**src/rtl/soft_error_event_logger.sv**
```systemverilog
// soft_error_event_logger
// Rising-edge event logger for the per-bank soft-error hub flags.
// Per-bank saturating counters for channels A and B, plus a timestamped record
// FIFO (first-word-fall-through) drained over a valid/ready stream.
// Optional build macro: SOFT_ERR_GLITCH_FILTER_EN -- an edge only qualifies
// after the flag has been high for two consecutive cycles.
module soft_error_event_logger #(
  parameter int ERRSIG_ID_num = 7,
  parameter int TS_W          = 32,
  parameter int CNT_W         = 16,
  parameter int FIFO_DEPTH    = 16,
  parameter int REC_W         = TS_W + 2*ERRSIG_ID_num
) (
  input  logic                              i_clk,
  input  logic                              i_rst,
  input  logic [ERRSIG_ID_num-1:0]          i_err_A,
  input  logic [ERRSIG_ID_num-1:0]          i_err_B,
  input  logic                              i_clr,
  input  logic [$clog2(ERRSIG_ID_num)-1:0]  i_rd_sel,
  output logic [CNT_W-1:0]                  o_cnt_A,
  output logic [CNT_W-1:0]                  o_cnt_B,
  output logic                              o_rec_valid,
  input  logic                              i_rec_ready,
  output logic [REC_W-1:0]                  o_rec_data,
  output logic                              o_overflow,
  output logic [CNT_W-1:0]                  o_drop_cnt
);

  localparam int N  = ERRSIG_ID_num;
  localparam int AW = $clog2(FIFO_DEPTH);
  localparam logic [TS_W-1:0]  TS_ONE  = TS_W'(1);
  localparam logic [CNT_W-1:0] CNT_ONE = CNT_W'(1);
  localparam logic [AW:0]      PTR_ONE = (AW+1)'(1);

  // Saturating +1; holds at all-ones instead of wrapping.
  function automatic logic [CNT_W-1:0] sat_inc(input logic [CNT_W-1:0] v);
    return (&v) ? v : v + CNT_ONE;
  endfunction

  logic [TS_W-1:0]  ts;
  logic [N-1:0]     err_a_d, err_b_d;
  logic [N-1:0]     rise_a, rise_b;
`ifdef SOFT_ERR_GLITCH_FILTER_EN
  logic [N-1:0]     err_a_dd, err_b_dd;
`endif

  logic             vld_p1;
  logic [N-1:0]     rise_a_p1, rise_b_p1;
  logic [TS_W-1:0]  ts_p1;

  logic [CNT_W-1:0] cnt_a [N];
  logic [CNT_W-1:0] cnt_b [N];

  logic [REC_W-1:0] mem [FIFO_DEPTH];
  logic [AW:0]      wr_ptr, rd_ptr;
  logic             full, push, pop, drop;

  // ---- Stage 0: edge detect against the delayed flags ----

  // Delayed copies of the flags; cleared by reset so a flag already high at
  // release is seen as a fresh edge.
  always_ff @(posedge i_clk) begin
    if (!i_rst) begin
      err_a_d  <= '0;
      err_b_d  <= '0;
`ifdef SOFT_ERR_GLITCH_FILTER_EN
      err_a_dd <= '0;
      err_b_dd <= '0;
`endif
    end else begin
      err_a_d  <= i_err_A;
      err_b_d  <= i_err_B;
`ifdef SOFT_ERR_GLITCH_FILTER_EN
      err_a_dd <= err_a_d;
      err_b_dd <= err_b_d;
`endif
    end
  end

  // Rising-edge qualification for the current cycle.
  always_comb begin
`ifdef SOFT_ERR_GLITCH_FILTER_EN
    rise_a = i_err_A & err_a_d & ~err_a_dd;
    rise_b = i_err_B & err_b_d & ~err_b_dd;
`else
    rise_a = i_err_A & ~err_a_d;
    rise_b = i_err_B & ~err_b_d;
`endif
  end

  // Free-running timestamp, wraps naturally.
  always_ff @(posedge i_clk) begin
    if (!i_rst) ts <= '0;
    else        ts <= ts + TS_ONE;
  end

  // ---- Stage 1: capture edges with the timestamp of their cycle ----

  // Capture valid: only set when the cycle held at least one new event.
  always_ff @(posedge i_clk) begin
    if (!i_rst) vld_p1 <= 1'b0;
    else        vld_p1 <= |{rise_a, rise_b};
  end

  // Capture payload; qualified by vld_p1, so it needs no reset.
  always_ff @(posedge i_clk) begin
    rise_a_p1 <= rise_a;
    rise_b_p1 <= rise_b;
    ts_p1     <= ts;
  end

  // ---- Stage 2: counter update and record push ----

  // A full FIFO still accepts a record when the head leaves in the same cycle.
  always_comb begin
    full        = (wr_ptr[AW] != rd_ptr[AW]) && (wr_ptr[AW-1:0] == rd_ptr[AW-1:0]);
    o_rec_valid = (wr_ptr != rd_ptr);
    pop         = o_rec_valid & i_rec_ready;
    push        = vld_p1 & (~full | pop);
    drop        = vld_p1 & full & ~pop;
    o_rec_data  = o_rec_valid ? mem[rd_ptr[AW-1:0]] : '0;
  end

  // FIFO pointers; the extra MSB separates full from empty.
  always_ff @(posedge i_clk) begin
    if (!i_rst) begin
      wr_ptr <= '0;
      rd_ptr <= '0;
    end else begin
      if (push) wr_ptr <= wr_ptr + PTR_ONE;
      if (pop)  rd_ptr <= rd_ptr + PTR_ONE;
    end
  end

  // Record storage; pointers alone define which entries are live.
  always_ff @(posedge i_clk) begin
    if (push) mem[wr_ptr[AW-1:0]] <= {ts_p1, rise_b_p1, rise_a_p1};
  end

  // Per-bank event counters; clear wins over a coincident increment.
  always_ff @(posedge i_clk) begin
    for (int i = 0; i < N; i++) begin
      if (!i_rst || i_clr) begin
        cnt_a[i] <= '0;
        cnt_b[i] <= '0;
      end else if (vld_p1) begin
        if (rise_a_p1[i]) cnt_a[i] <= sat_inc(cnt_a[i]);
        if (rise_b_p1[i]) cnt_b[i] <= sat_inc(cnt_b[i]);
      end
    end
  end

  // Sticky overflow flag and saturating drop count.
  always_ff @(posedge i_clk) begin
    if (!i_rst || i_clr) begin
      o_overflow <= 1'b0;
      o_drop_cnt <= '0;
    end else if (drop) begin
      o_overflow <= 1'b1;
      o_drop_cnt <= sat_inc(o_drop_cnt);
    end
  end

  // Registered counter readout; an index past the last bank reads as zero.
  always_ff @(posedge i_clk) begin
    if (!i_rst) begin
      o_cnt_A <= '0;
      o_cnt_B <= '0;
    end else if (int'(i_rd_sel) < N) begin
      o_cnt_A <= cnt_a[i_rd_sel];
      o_cnt_B <= cnt_b[i_rd_sel];
    end else begin
      o_cnt_A <= '0;
      o_cnt_B <= '0;
    end
  end

endmodule

```
**config.mk**
```make
export PLATFORM = ihp-sg13g2
export DESIGN_NAME = soft_error_event_logger
export DESIGN_NICKNAME = d
export VERILOG_FILES = /design/src/rtl/soft_error_event_logger.sv
export SDC_FILE = /design/constraint.sdc
export NUM_CORES = 1
export LEC_CHECK = 0
export BUFFER_PORTS_ARGS = -buffer_cell sg13g2_buf_2
export CAP_MARGIN = 20
export CELL_PAD_IN_SITES_DETAIL_PLACEMENT = 2
export CELL_PAD_IN_SITES_GLOBAL_PLACEMENT = 2
export CORE_MARGIN = 20
export CORE_UTILIZATION = 42
export DETAILED_ROUTE_END_ITERATION = 12
export PLACE_DENSITY_LB_ADDON = 0.1
export SYNTH_ARGS = -nofsm -noshare
export SYNTH_HDL_FRONTEND = slang
export SYNTH_SLANG_ARGS = --single-unit
export TNS_END_PERCENT = 5
```
**constraint.sdc**
```tcl
create_clock -name i_clk -period 1.4 [get_ports i_clk]
set_input_delay 0.07 -clock i_clk [delete_from_list [all_inputs] [get_ports i_clk]]
set_output_delay 0.07 -clock i_clk [all_outputs]
set_load 0.1 [all_outputs]
```
==> reports/results.ini, run 1 <==
[power_and_ir_drop]
p_sw_w = 0.0136
leakagePower_nw = 7680
p_clk_share_pct = 37.5
p_int_w = 0.0696
sequentialPowerShare_pct = 53.9
power_w = 0.0833
pwr_density_cell_nw_per_um2 = 672
vdd_ir_drop_max_v = 0.0260
power_frac_comb_pct = 8.6
p_sw_share_pct = 16.4

[global_route]
grt_pass1_wl_um = 309000
first_global_vias = 39300
overflow = 0
antenna_found_initial = 1
track_usage_pct = 9.61
grt_max_degree = 17

[critical_path]
crit_path_end_kind = output port
rr_worst_depth = 10
worstPathRequired_ps = 1330
cp_max_fo = 8
r2r_slack_ps = -180
cp.arrival_ps = 1660
critPathLaunchType = flop
rr_startpoint = wr_ptr[2]
crit_type = reg2out
cp-endpoint = o_rec_data[7]
timing.rr.end = mem[12][23]

[min_path]
min_path_type = in2reg

[clock_tree]
numCtsBuffers = 189
clk_latency_ps = 430
cts_root_buffer = buf_16
cts_tree = done
clk_path_buf_depth = 4
clk_pin_slew_worst_paths_ps = 30
htree_num_levels = 5
tritoncts_num_sinks = 1116

[place]
port_buffers = 116
place_congestion = 0.485
hpwl_um = 154000
dpl-instance-area_um2 = 111000
dpl.cell_count = 5586

[run]
maxCapViolCount = 0

[cells_and_area]
insertedDiodeCount = 0
fin_util_pct = 53.3
final_design_area_no_fill_um2 = 124000
fillers = 12800
syn2layout_area_growth_pct = 25.6
nNetsFinal = 5855
layout-drive-gt1-share_pct = 14.4
multi_input_area_um2 = 37300
regArea_um2 = 54700
stdcell_count = 5845

[logic_synthesis]
ys_top_cells_by_area = dfrbpq_1 55%, mux2_1 14%, mux4_1 8.3%, buf_8 2.1%, buf_1 2.1%
synth_seq_cells = 1116
syn_area_per_cell_um2 = 23.2
synth_xor_area_share_pct = 1.78
synthSimpleGateAreaFrac_pct = 8.82
synth_top_area_share_pct = 55.4
synthMuxAreaShare_pct = 22.5
yosysMostFrequentCell = dfrbpq_1
yosysSeqAreaShare_pct = 55.4
synth.top_cells.by_count = 1116 x dfrbpq_1, 771 x mux2_1, 287 x buf_1
post_synth_num_cell_types = 39
synthCells = 4253
synth-compound-area-share_pct = 4.15
synth_comb_area_leader = multiplexers
synth_area_leader_cell = dfrbpq_1
yosysWarnings = 3
synth_ff_type = dfrbpq_1
synthesis.area_um2 = 98700

[die]
initial_core_util_pct = 42.4
ioPinCount = 117
dieArea_um2 = 275000
die_h_um = 525
coreArea_um2 = 233000
die_x_um = 525
n_tap_cell = 0
placementRows = 127

[drt]
route.metal4.wl_um = 1210
post-route-drc-count = 0
ant_nets = 0
wl_metal2_um = 116000
dr_total_vias = 34400
dr.pass1.iters = 5
via_per_inst = 5.89
routedWlPerCell_um = 35.5
routed_wl_um = 207000
drt_iter0_drc = 1082
wl_metal3_um = 90000

[timing]
rsz0062_at_grt = yes
worst_pin_slew_ps = 440
fin_crit_sh_pct = 124
fin_ws_ps = -334
fin_worst_skew_ps = 24.8
timing.fmax_mhz = 577
drv_slew = 0
hold_viol_final = 0
drv_fanout = 1
setup_viol = 495
relSlewSlack_pct = 82.4
period_minus_slack_ps = 1730

[outcome]
violations = fanout limit, setup timing
run_status = complete, but fails checks

worst max-delay path, cell delays in order (launching register included):
cell and delay (ps):
dfrbpq_2 230, buf_16 110, buf_16 90, buf_1 90
buf_8 90, mux4_1 240, a22oi_1 100, a21oi_2 100
buf_8 110, buf_16 90
repair_timing:
item / CTS / global route
hold endpoints to repair: 36 / 0
hold buffers: 22 / 0
gates cloned: 0 / 0
setup buffers: 32 / 30
resized for setup: 158 / 159
endpoints found under the setup margin: 496 / 822
pin swaps: 75 / 92
state kept, by name, indices dropped and copies added (netlist names), named ones only:
signal	cells
cnt_a	112
cnt_b	112
err_a_d	7
err_b_d	7
mem	736
o_cnt_A	16
o_cnt_B	16
o_drop_cnt	16
o_overflow	1
rd_ptr	5
rise_a_p1	7
rise_b_p1	7
ts	32
ts_p1	32
vld_p1	1
wr_ptr	5
cells by family after synthesis:
family,after synthesis
AOI/OAI and AO/OA,419
xor gates and xnor gates,121
DFF,1116
and+or+nand+nor,931
buffers and inverters,678
other,1
muxes,987
power groups by stage:
| stage | combinational (W) | clock (W) | sequential (W) |
|---|---|---|---|
| after detailed placement | 0.00620 | 0 | 0.0452 |
| after global placement | 0.00616 | 0 | 0.0452 |
| after floorplan | 0.00427 | 0 | 0.0451 |
| after global routing | 0.00756 | 0.0328 | 0.0450 |
| final | 0.00717 | 0.0312 | 0.0449 |
| after CTS | 0.00676 | 0.0316 | 0.0449 |
how the worst min path moves through the flow:
| stage | slack (ps) | cells after the start | startpoint | to |
|---|---|---|---|---|
| after floorplan | 160 | 1 | i_err_A[0] | err_a_d[0] |
| after global placement | 200 | 0 | ts[30] | ts_p1[30] |
| after detailed placement | 200 | 0 | ts[30] | ts_p1[30] |
| after CTS | 40 | 5 | i_rec_ready | rd_ptr[1] |
| after global routing | 20 | 5 | i_rec_ready | rd_ptr[1] |
| final | 140 | 5 | i_rec_ready | rd_ptr[1] |
final cells by class:
cell class | count | area share (%)
Clock buffer | 201 | 7.36
Clock inverter | 1 | 0.00879
Inverter | 69 | 0.315
Multi-Input combinational cell | 2458 | 30.1
Sequential cell | 1116 | 44.1
Tie cell | 1116 | 6.54
Timing Repair Buffer | 884 | 11.5
cells in the final DEF, fill, tap and decap left out, types with 39 or more instances in the layout:
cell and count:
a21oi_2 45, buf_4 42, and2_1 71, o21ai_1 124
nand2_1 105, nand3_1 77, tiehi 1116, buf_2 187
mux4_1 216, nor2b_1 87, dfrbpq_1 1108, buf_16 317
nor3_1 88, a22oi_1 120, xnor2_1 82, nand4_1 72
a21oi_1 115, xor2_1 39, nor2_1 217, inv_1 67
buf_1 356, mux2_1 771, buf_8 161
per-stage QoR:
stage          hold WS, ps  worst slack, ps  setup TNS (ps)
2_1_floorplan          157             -230           -8250
3_3_place_gp           201            -66.0           -3530
3_5_place_dp           204             -361          -23950
4_1_cts               37.7             -447          -23230
5_1_grt               18.5             -562         -112420
6_report               137             -334          -38610
routing by layer:
metal	up-vias	global-route usage [%]	part of all wire, %
Metal2	16000	23.7	56
Metal5	-	0	0
Metal3	185	15.5	43
Metal1	18300	-	-
Metal4	0	0.0150	0.58
(Power assumes the default switching activity.)
==> run 2, diff against run 1 <==
- PLACE_DENSITY: not set -> 0.84
- PLACE_DENSITY_LB_ADDON: 0.1 -> not set
==> reports/results.ini, run 2 (synthesis gave the netlist of run 1 again) <==
[min_path]
min_path_type = in2reg

[die]
die_x_um = 525  ; unchanged
die_h_um = 525  ; unchanged
placementRows = 127  ; unchanged
initial_core_util_pct = 42.4  ; unchanged
dieArea_um2 = 275000  ; unchanged
ioPinCount = 117  ; unchanged
n_tap_cell = 0  ; unchanged
coreArea_um2 = 233000  ; unchanged

[cells_and_area]
final_common_cell = tiehi
layout-drive-gt1-share_pct = 15.5  ; +1.1 points
nNetsFinal = 5847  ; -0.14%
stdcell_count = 5837  ; -0.14%
largest_reg_flops = 736  ; unchanged
insertedDiodeCount = 0  ; unchanged
fin_util_pct = 53.6  ; +0.33 points
final_cell_mix = 1116 x tiehi, 1104 x dfrbpq_1, 770 x mux2_1, 341 x buf_1, 325 x buf_16
syn2layout_area_growth_pct = 26.4

[power_and_ir_drop]
sequentialPowerShare_pct = 53.0  ; -0.9 points
p_sw_w = 0.0152  ; +12%
vdd_ir_drop_max_v = 0.0222  ; -15%
p_sw_share_pct = 17.9  ; +1.5 points
p_int_w = 0.0698  ; +0.16%
pwr_density_cell_nw_per_um2 = 682  ; +1.4%
p_clk_share_pct = 37.8  ; +0.3 points
leakagePower_nw = 7710  ; +0.35%
power_frac_comb_pct = 9.2  ; +0.6 points

[global_route]
first_global_vias = 41500  ; +5.6%
track_usage_pct = 12.0  ; +2.4 points
overflow = 0  ; unchanged
grt_pass1_wl_um = 373000  ; +21%
grt_max_degree = 17  ; unchanged
antenna_found_initial = 0  ; -1

[drt]
ant_nets = 0  ; unchanged
wl_metal2_um = 160000  ; +38%
post-route-drc-count = 0  ; unchanged
dr.pass1.iters = 5  ; unchanged
drt_iter0_drc = 2714  ; +150%
via_per_inst = 6.76  ; +15%
routedWlPerCell_um = 47.3  ; +33%
top_layer = Metal5
dr_total_vias = 39500  ; +15%
routed_wl_um = 276000  ; +33%
route.metal4.wl_um = 13000  ; +980%
wl_metal3_um = 103000  ; +14%

[critical_path]
cp.arrival_ps = 1840  ; +180 ps
cp_max_fo = 7  ; -1
crit_type = reg2out
path_cells = buf_16 > buf_16 > buf_1 > mux4_1 > a22oi_1 > a21oi_1 > buf_4 > buf_16
critPathLaunchType = flop
worstPathRequired_ps = 1330  ; about the same
cp_common_cell = buf_16
crit_path_end_kind = output port
cp_slowest_stage_delay_ps = 270  ; +30 ps
crit_slowest_cell = mux4_1

[timing]
tns_ps = -168510  ; -129900 ps
drv_slew = 0  ; unchanged
fin_crit_sh_pct = 136  ; +12 points
period_minus_slack_ps = 1910  ; +173 ps
setup_viol = 804  ; +62%
hold_viol_final = 0  ; unchanged
drv_fanout = 1  ; unchanged
fin_ws_ps = -507  ; -173 ps
timing.fmax_mhz = 524  ; -9.1%
worst_hold_slack_ps = 183  ; +46.2 ps
fin_worst_skew_ps = 27.1  ; +2.29 ps
worst_pin_slew_ps = 371  ; -69.0 ps
rsz0062_at_grt = yes
relSlewSlack_pct = 85.2  ; +2.8 points

[place]
dpl.cell_count = 5541  ; -0.81%
port_buffers = 116  ; unchanged
place_congestion = 0.487  ; +0.33%
dpl_worst_slack_ps = -427  ; -65.9 ps
hpwl_um = 159000  ; +3.6%

[clock_tree]
htree_num_levels = 5  ; unchanged
numCtsBuffers = 189  ; unchanged
clk_latency_ps = 440  ; about the same
cts_tree = done
tritoncts_num_sinks = 1116  ; unchanged
cts_root_buffer = buf_16
clk_pin_slew_worst_paths_ps = 30  ; about the same
clk_path_buf_depth = 4  ; unchanged

[outcome]
run_status = complete, but fails checks
violations = fanout limit, setup timing

[run]
maxCapViolCount = 0  ; unchanged

[run 2: repair_timing]
item | CTS | global route
pin swaps | 104 | 93
endpoints found under the setup margin | 731 | 886
resized for setup | 205 | 206
endpoints found under the hold margin | 37 | 0
setup buffers | 37 | 55
hold buffers | 22 | 0
[run 2: path summary, 6_finish.rpt]
| path | cells past startpoint | slack, ps | start | endpoint |
|---|---|---|---|---|
| worst max-delay path | 8 | -510 | flop | o_rec_data[39] |
| worst min register to register | 0 | 210 | ts[30] | ts_p1[30] |
| worst max register to register | 10 | -380 | wr_ptr[4] | mem[8][9] |
| worst min-delay path | 3 | 180 | i_err_B[2] | err_b_d[2] |
[run 2: layout make-up]
cell class / instances / area [um2]
fillers: 12600 / 108000
flip-flops and latches: 1116 / 54700
multi-input cells: 2458 / 37600
repair buffers: 876 / 14800
clock buffers: 201 / 9120
tie cells: 1116 / 8100
inverters: 69 / 383
clock inverters: 1 / 10.9
[run 2: through the flow]
| stage | total power, W | cell area, um2 |
|---|---|---|
| 2_1_floorplan | 0.0494 | 107000 |
| 3_3_place_gp | 0.0513 | 111000 |
| 5_1_grt | 0.0865 | 125000 |
| 4_1_cts | 0.0837 | 123000 |
| 6_report | 0.0850 | 125000 |
| 3_5_place_dp | 0.0515 | 111000 |
[run 2: power by group through the flow]
stage / logic (W) / clock network (W) / registers [W]
floorplan: 0.00427 / 0 / 0.0451
global placement: 0.00609 / 0 / 0.0452
detailed placement: 0.00619 / 0 / 0.0453
CTS: 0.00700 / 0.0317 / 0.0450
global route: 0.00807 / 0.0334 / 0.0451
finish: 0.00778 / 0.0321 / 0.0451
[run 2: per-layer routing]
layer	up-vias	global-route usage, %
Metal2	20000	32.0
Metal3	1245	16.7
Metal5	-	0
Metal4	11	0.692
Metal1	18200	-
[run 2: worst max-delay path: cells and delay by family, from the launching register on]
kind / cells / cell delay [ps]
mux: 1 / 270
flops: 1 / 260
compound gates: 2 / 310
buf+inv: 5 / 550
==> run 3, diff against run 2 <==
- REMOVE_ABC_BUFFERS: not set -> 1
- SKIP_CTS_REPAIR_TIMING: not set -> 1
==> reports/results.ini, run 3 (synthesis gave the netlist of run 1 again) <==
[place]
dpl_worst_slack_ps = -187  ; +240 ps
place_congestion = 0.486  ; about the same
dpl-instance-area_um2 = 111000  ; -0.18%
dpl.cell_count = 5537  ; -0.072%
hpwl_um = 161000  ; +1.3%
port_buffers = 116  ; unchanged

[die]
placementRows = 127  ; unchanged
ioPinCount = 117  ; unchanged
dieArea_um2 = 275000  ; unchanged
coreArea_um2 = 233000  ; unchanged
die_x_um = 525  ; unchanged
die_h_um = 525  ; unchanged
n_tap_cell = 0  ; unchanged
initial_core_util_pct = 42.4  ; unchanged

[timing]
fin_ws_ps = -519  ; -12.2 ps
setup_viol = 780  ; -3.0%
worst_pin_slew_ps = 390  ; +18.9 ps
timing.fmax_mhz = 521  ; -0.64%
hold_viol_final = 0  ; unchanged
drv_slew = 0  ; unchanged
relSlewSlack_pct = 84.4  ; -0.75 points
period_minus_slack_ps = 1920  ; +12.2 ps
rsz0062_at_grt = yes
fin_worst_skew_ps = 25.9  ; -1.23 ps
drv_fanout = 1  ; unchanged
worst_hold_slack_ps = 181  ; -2.84 ps
fin_crit_sh_pct = 137  ; +0.87 points

[drt]
drt_iter0_drc = 2623  ; -3.4%
ant_nets = 0  ; unchanged
via_per_inst = 6.71  ; -0.78%
routed_wl_um = 267000  ; -3.3%
post-route-drc-count = 0  ; unchanged
dr.pass1.iters = 5  ; unchanged
routedWlPerCell_um = 46.1  ; -2.6%
dr_total_vias = 38900  ; -1.4%

[power_and_ir_drop]
pwr_density_cell_nw_per_um2 = 687  ; +0.78%
vdd_ir_drop_max_v = 0.0276  ; +25%
power_w = 0.0846  ; -0.40%
leakagePower_nw = 7770  ; +0.75%

[global_route]
antenna_found_initial = 1  ; +1
grt_max_degree = 17  ; unchanged
first_global_vias = 40800  ; -1.8%
grt_pass1_wl_um = 353000  ; -5.4%
track_usage_pct = 11.2  ; -0.78 points
overflow = 0  ; unchanged

[cells_and_area]
largest_reg_flops = 736  ; unchanged
syn2layout_area_growth_pct = 24.9
fillers = 12700  ; +0.51%
final_cell_mix = 1116 x tiehi, 1108 x dfrbpq_1, 771 x mux2_1, 326 x buf_1, 313 x buf_16
layout-drive-gt1-share_pct = 14.0  ; -1.5 points
nNetsFinal = 5808  ; -0.67%
multi_input_area_um2 = 37200  ; -1.0%
stdcell_count = 5799  ; -0.65%
regArea_um2 = 54700  ; about the same
final_common_cell = tiehi
final_design_area_no_fill_um2 = 123000  ; -1.2%

[critical_path]
crit_type = reg2out
cp_common_cell = buf_8
crit_slowest_cell = dfrbpq_1
cp_max_fo = 8  ; +1
path_cells = xnor2_1 > buf_1 > nand4_1 > nor2_2 > buf_8 > buf_8 > buf_16 > a21oi_2 > buf_8 > buf_16
crit_path_end_kind = output port
cp.arrival_ps = 1850  ; about the same
cp_slowest_stage_delay_ps = 200  ; -70 ps
cp_num_buf_inv = 6  ; +1
worstPathRequired_ps = 1330  ; about the same
cp_top_family = buffers and inverters
critPathLaunchType = flop

[clock_tree]
htree_num_levels = 5  ; unchanged
clk_latency_ps = 440  ; about the same
numCtsBuffers = 189  ; unchanged
clk_path_buf_depth = 4  ; unchanged
tritoncts_num_sinks = 1116  ; unchanged
clk_pin_slew_worst_paths_ps = 30  ; about the same
cts_tree = done
cts_root_buffer = buf_16

[min_path]
min_path_type = in2reg

[outcome]
run_status = complete, but fails checks
violations = fanout limit, setup timing

[run]
maxCapViolCount = 0  ; unchanged

[run 3: area by class of cell]
class	count	share of cell area [%]
flip-flops and latches	1116	44.4
multi-input cells	2458	30.2
repair buffers	837	11.1
clock buffers	201	7.40
tie cells	1116	6.58
inverters	69	0.311
clock inverters	1	0.00884
diodes	1	0.00442
[run 3: per-layer routing]
layer   wire length (um)  vias up  global-route usage (%)
Metal1                 -    18200                       -
Metal2            154000    19700                    29.5
Metal3            102000     1066                    16.2
Metal4             10700       10                   0.293
Metal5                41        -                       0
[run 3: tightest hold or removal path: cells and delay by family]
kind	cells	cell delay (ps)
buffers and inverters	2	440
and+or+nand+nor	1	60
[run 3: metrics by stage]
stage	util [%]	setup TNS, ps
2_1_floorplan	-	-1333180
3_3_place_gp	47.8	-15460
3_5_place_dp	47.8	-38240
4_1_cts	51.7	-122190
5_1_grt	53.0	-141690
6_report	53.0	-96250
[run 3: report_power, final]
group | switching (W) | total, W | internal, W
Clock | 0.0111 | 0.0320 | 0.0209
Sequential | 0.000542 | 0.0451 | 0.0445
Combinational | 0.00338 | 0.00755 | 0.00417
Total | 0.0150 | 0.0846 | 0.0696
[run 3: worst paths after layout]
check / startpoint / slack, ps / end / cells after the start
setup reg to reg: rd_ptr[3] / -290 / mem[6][25] / 8
setup / recovery: rd_ptr[2] / -520 / o_rec_data[3] / 10
hold / removal: i_err_B[1] / 180 / err_b_d[1] / 3
hold reg to reg: ts[7] / 230 / ts_p1[7] / 0
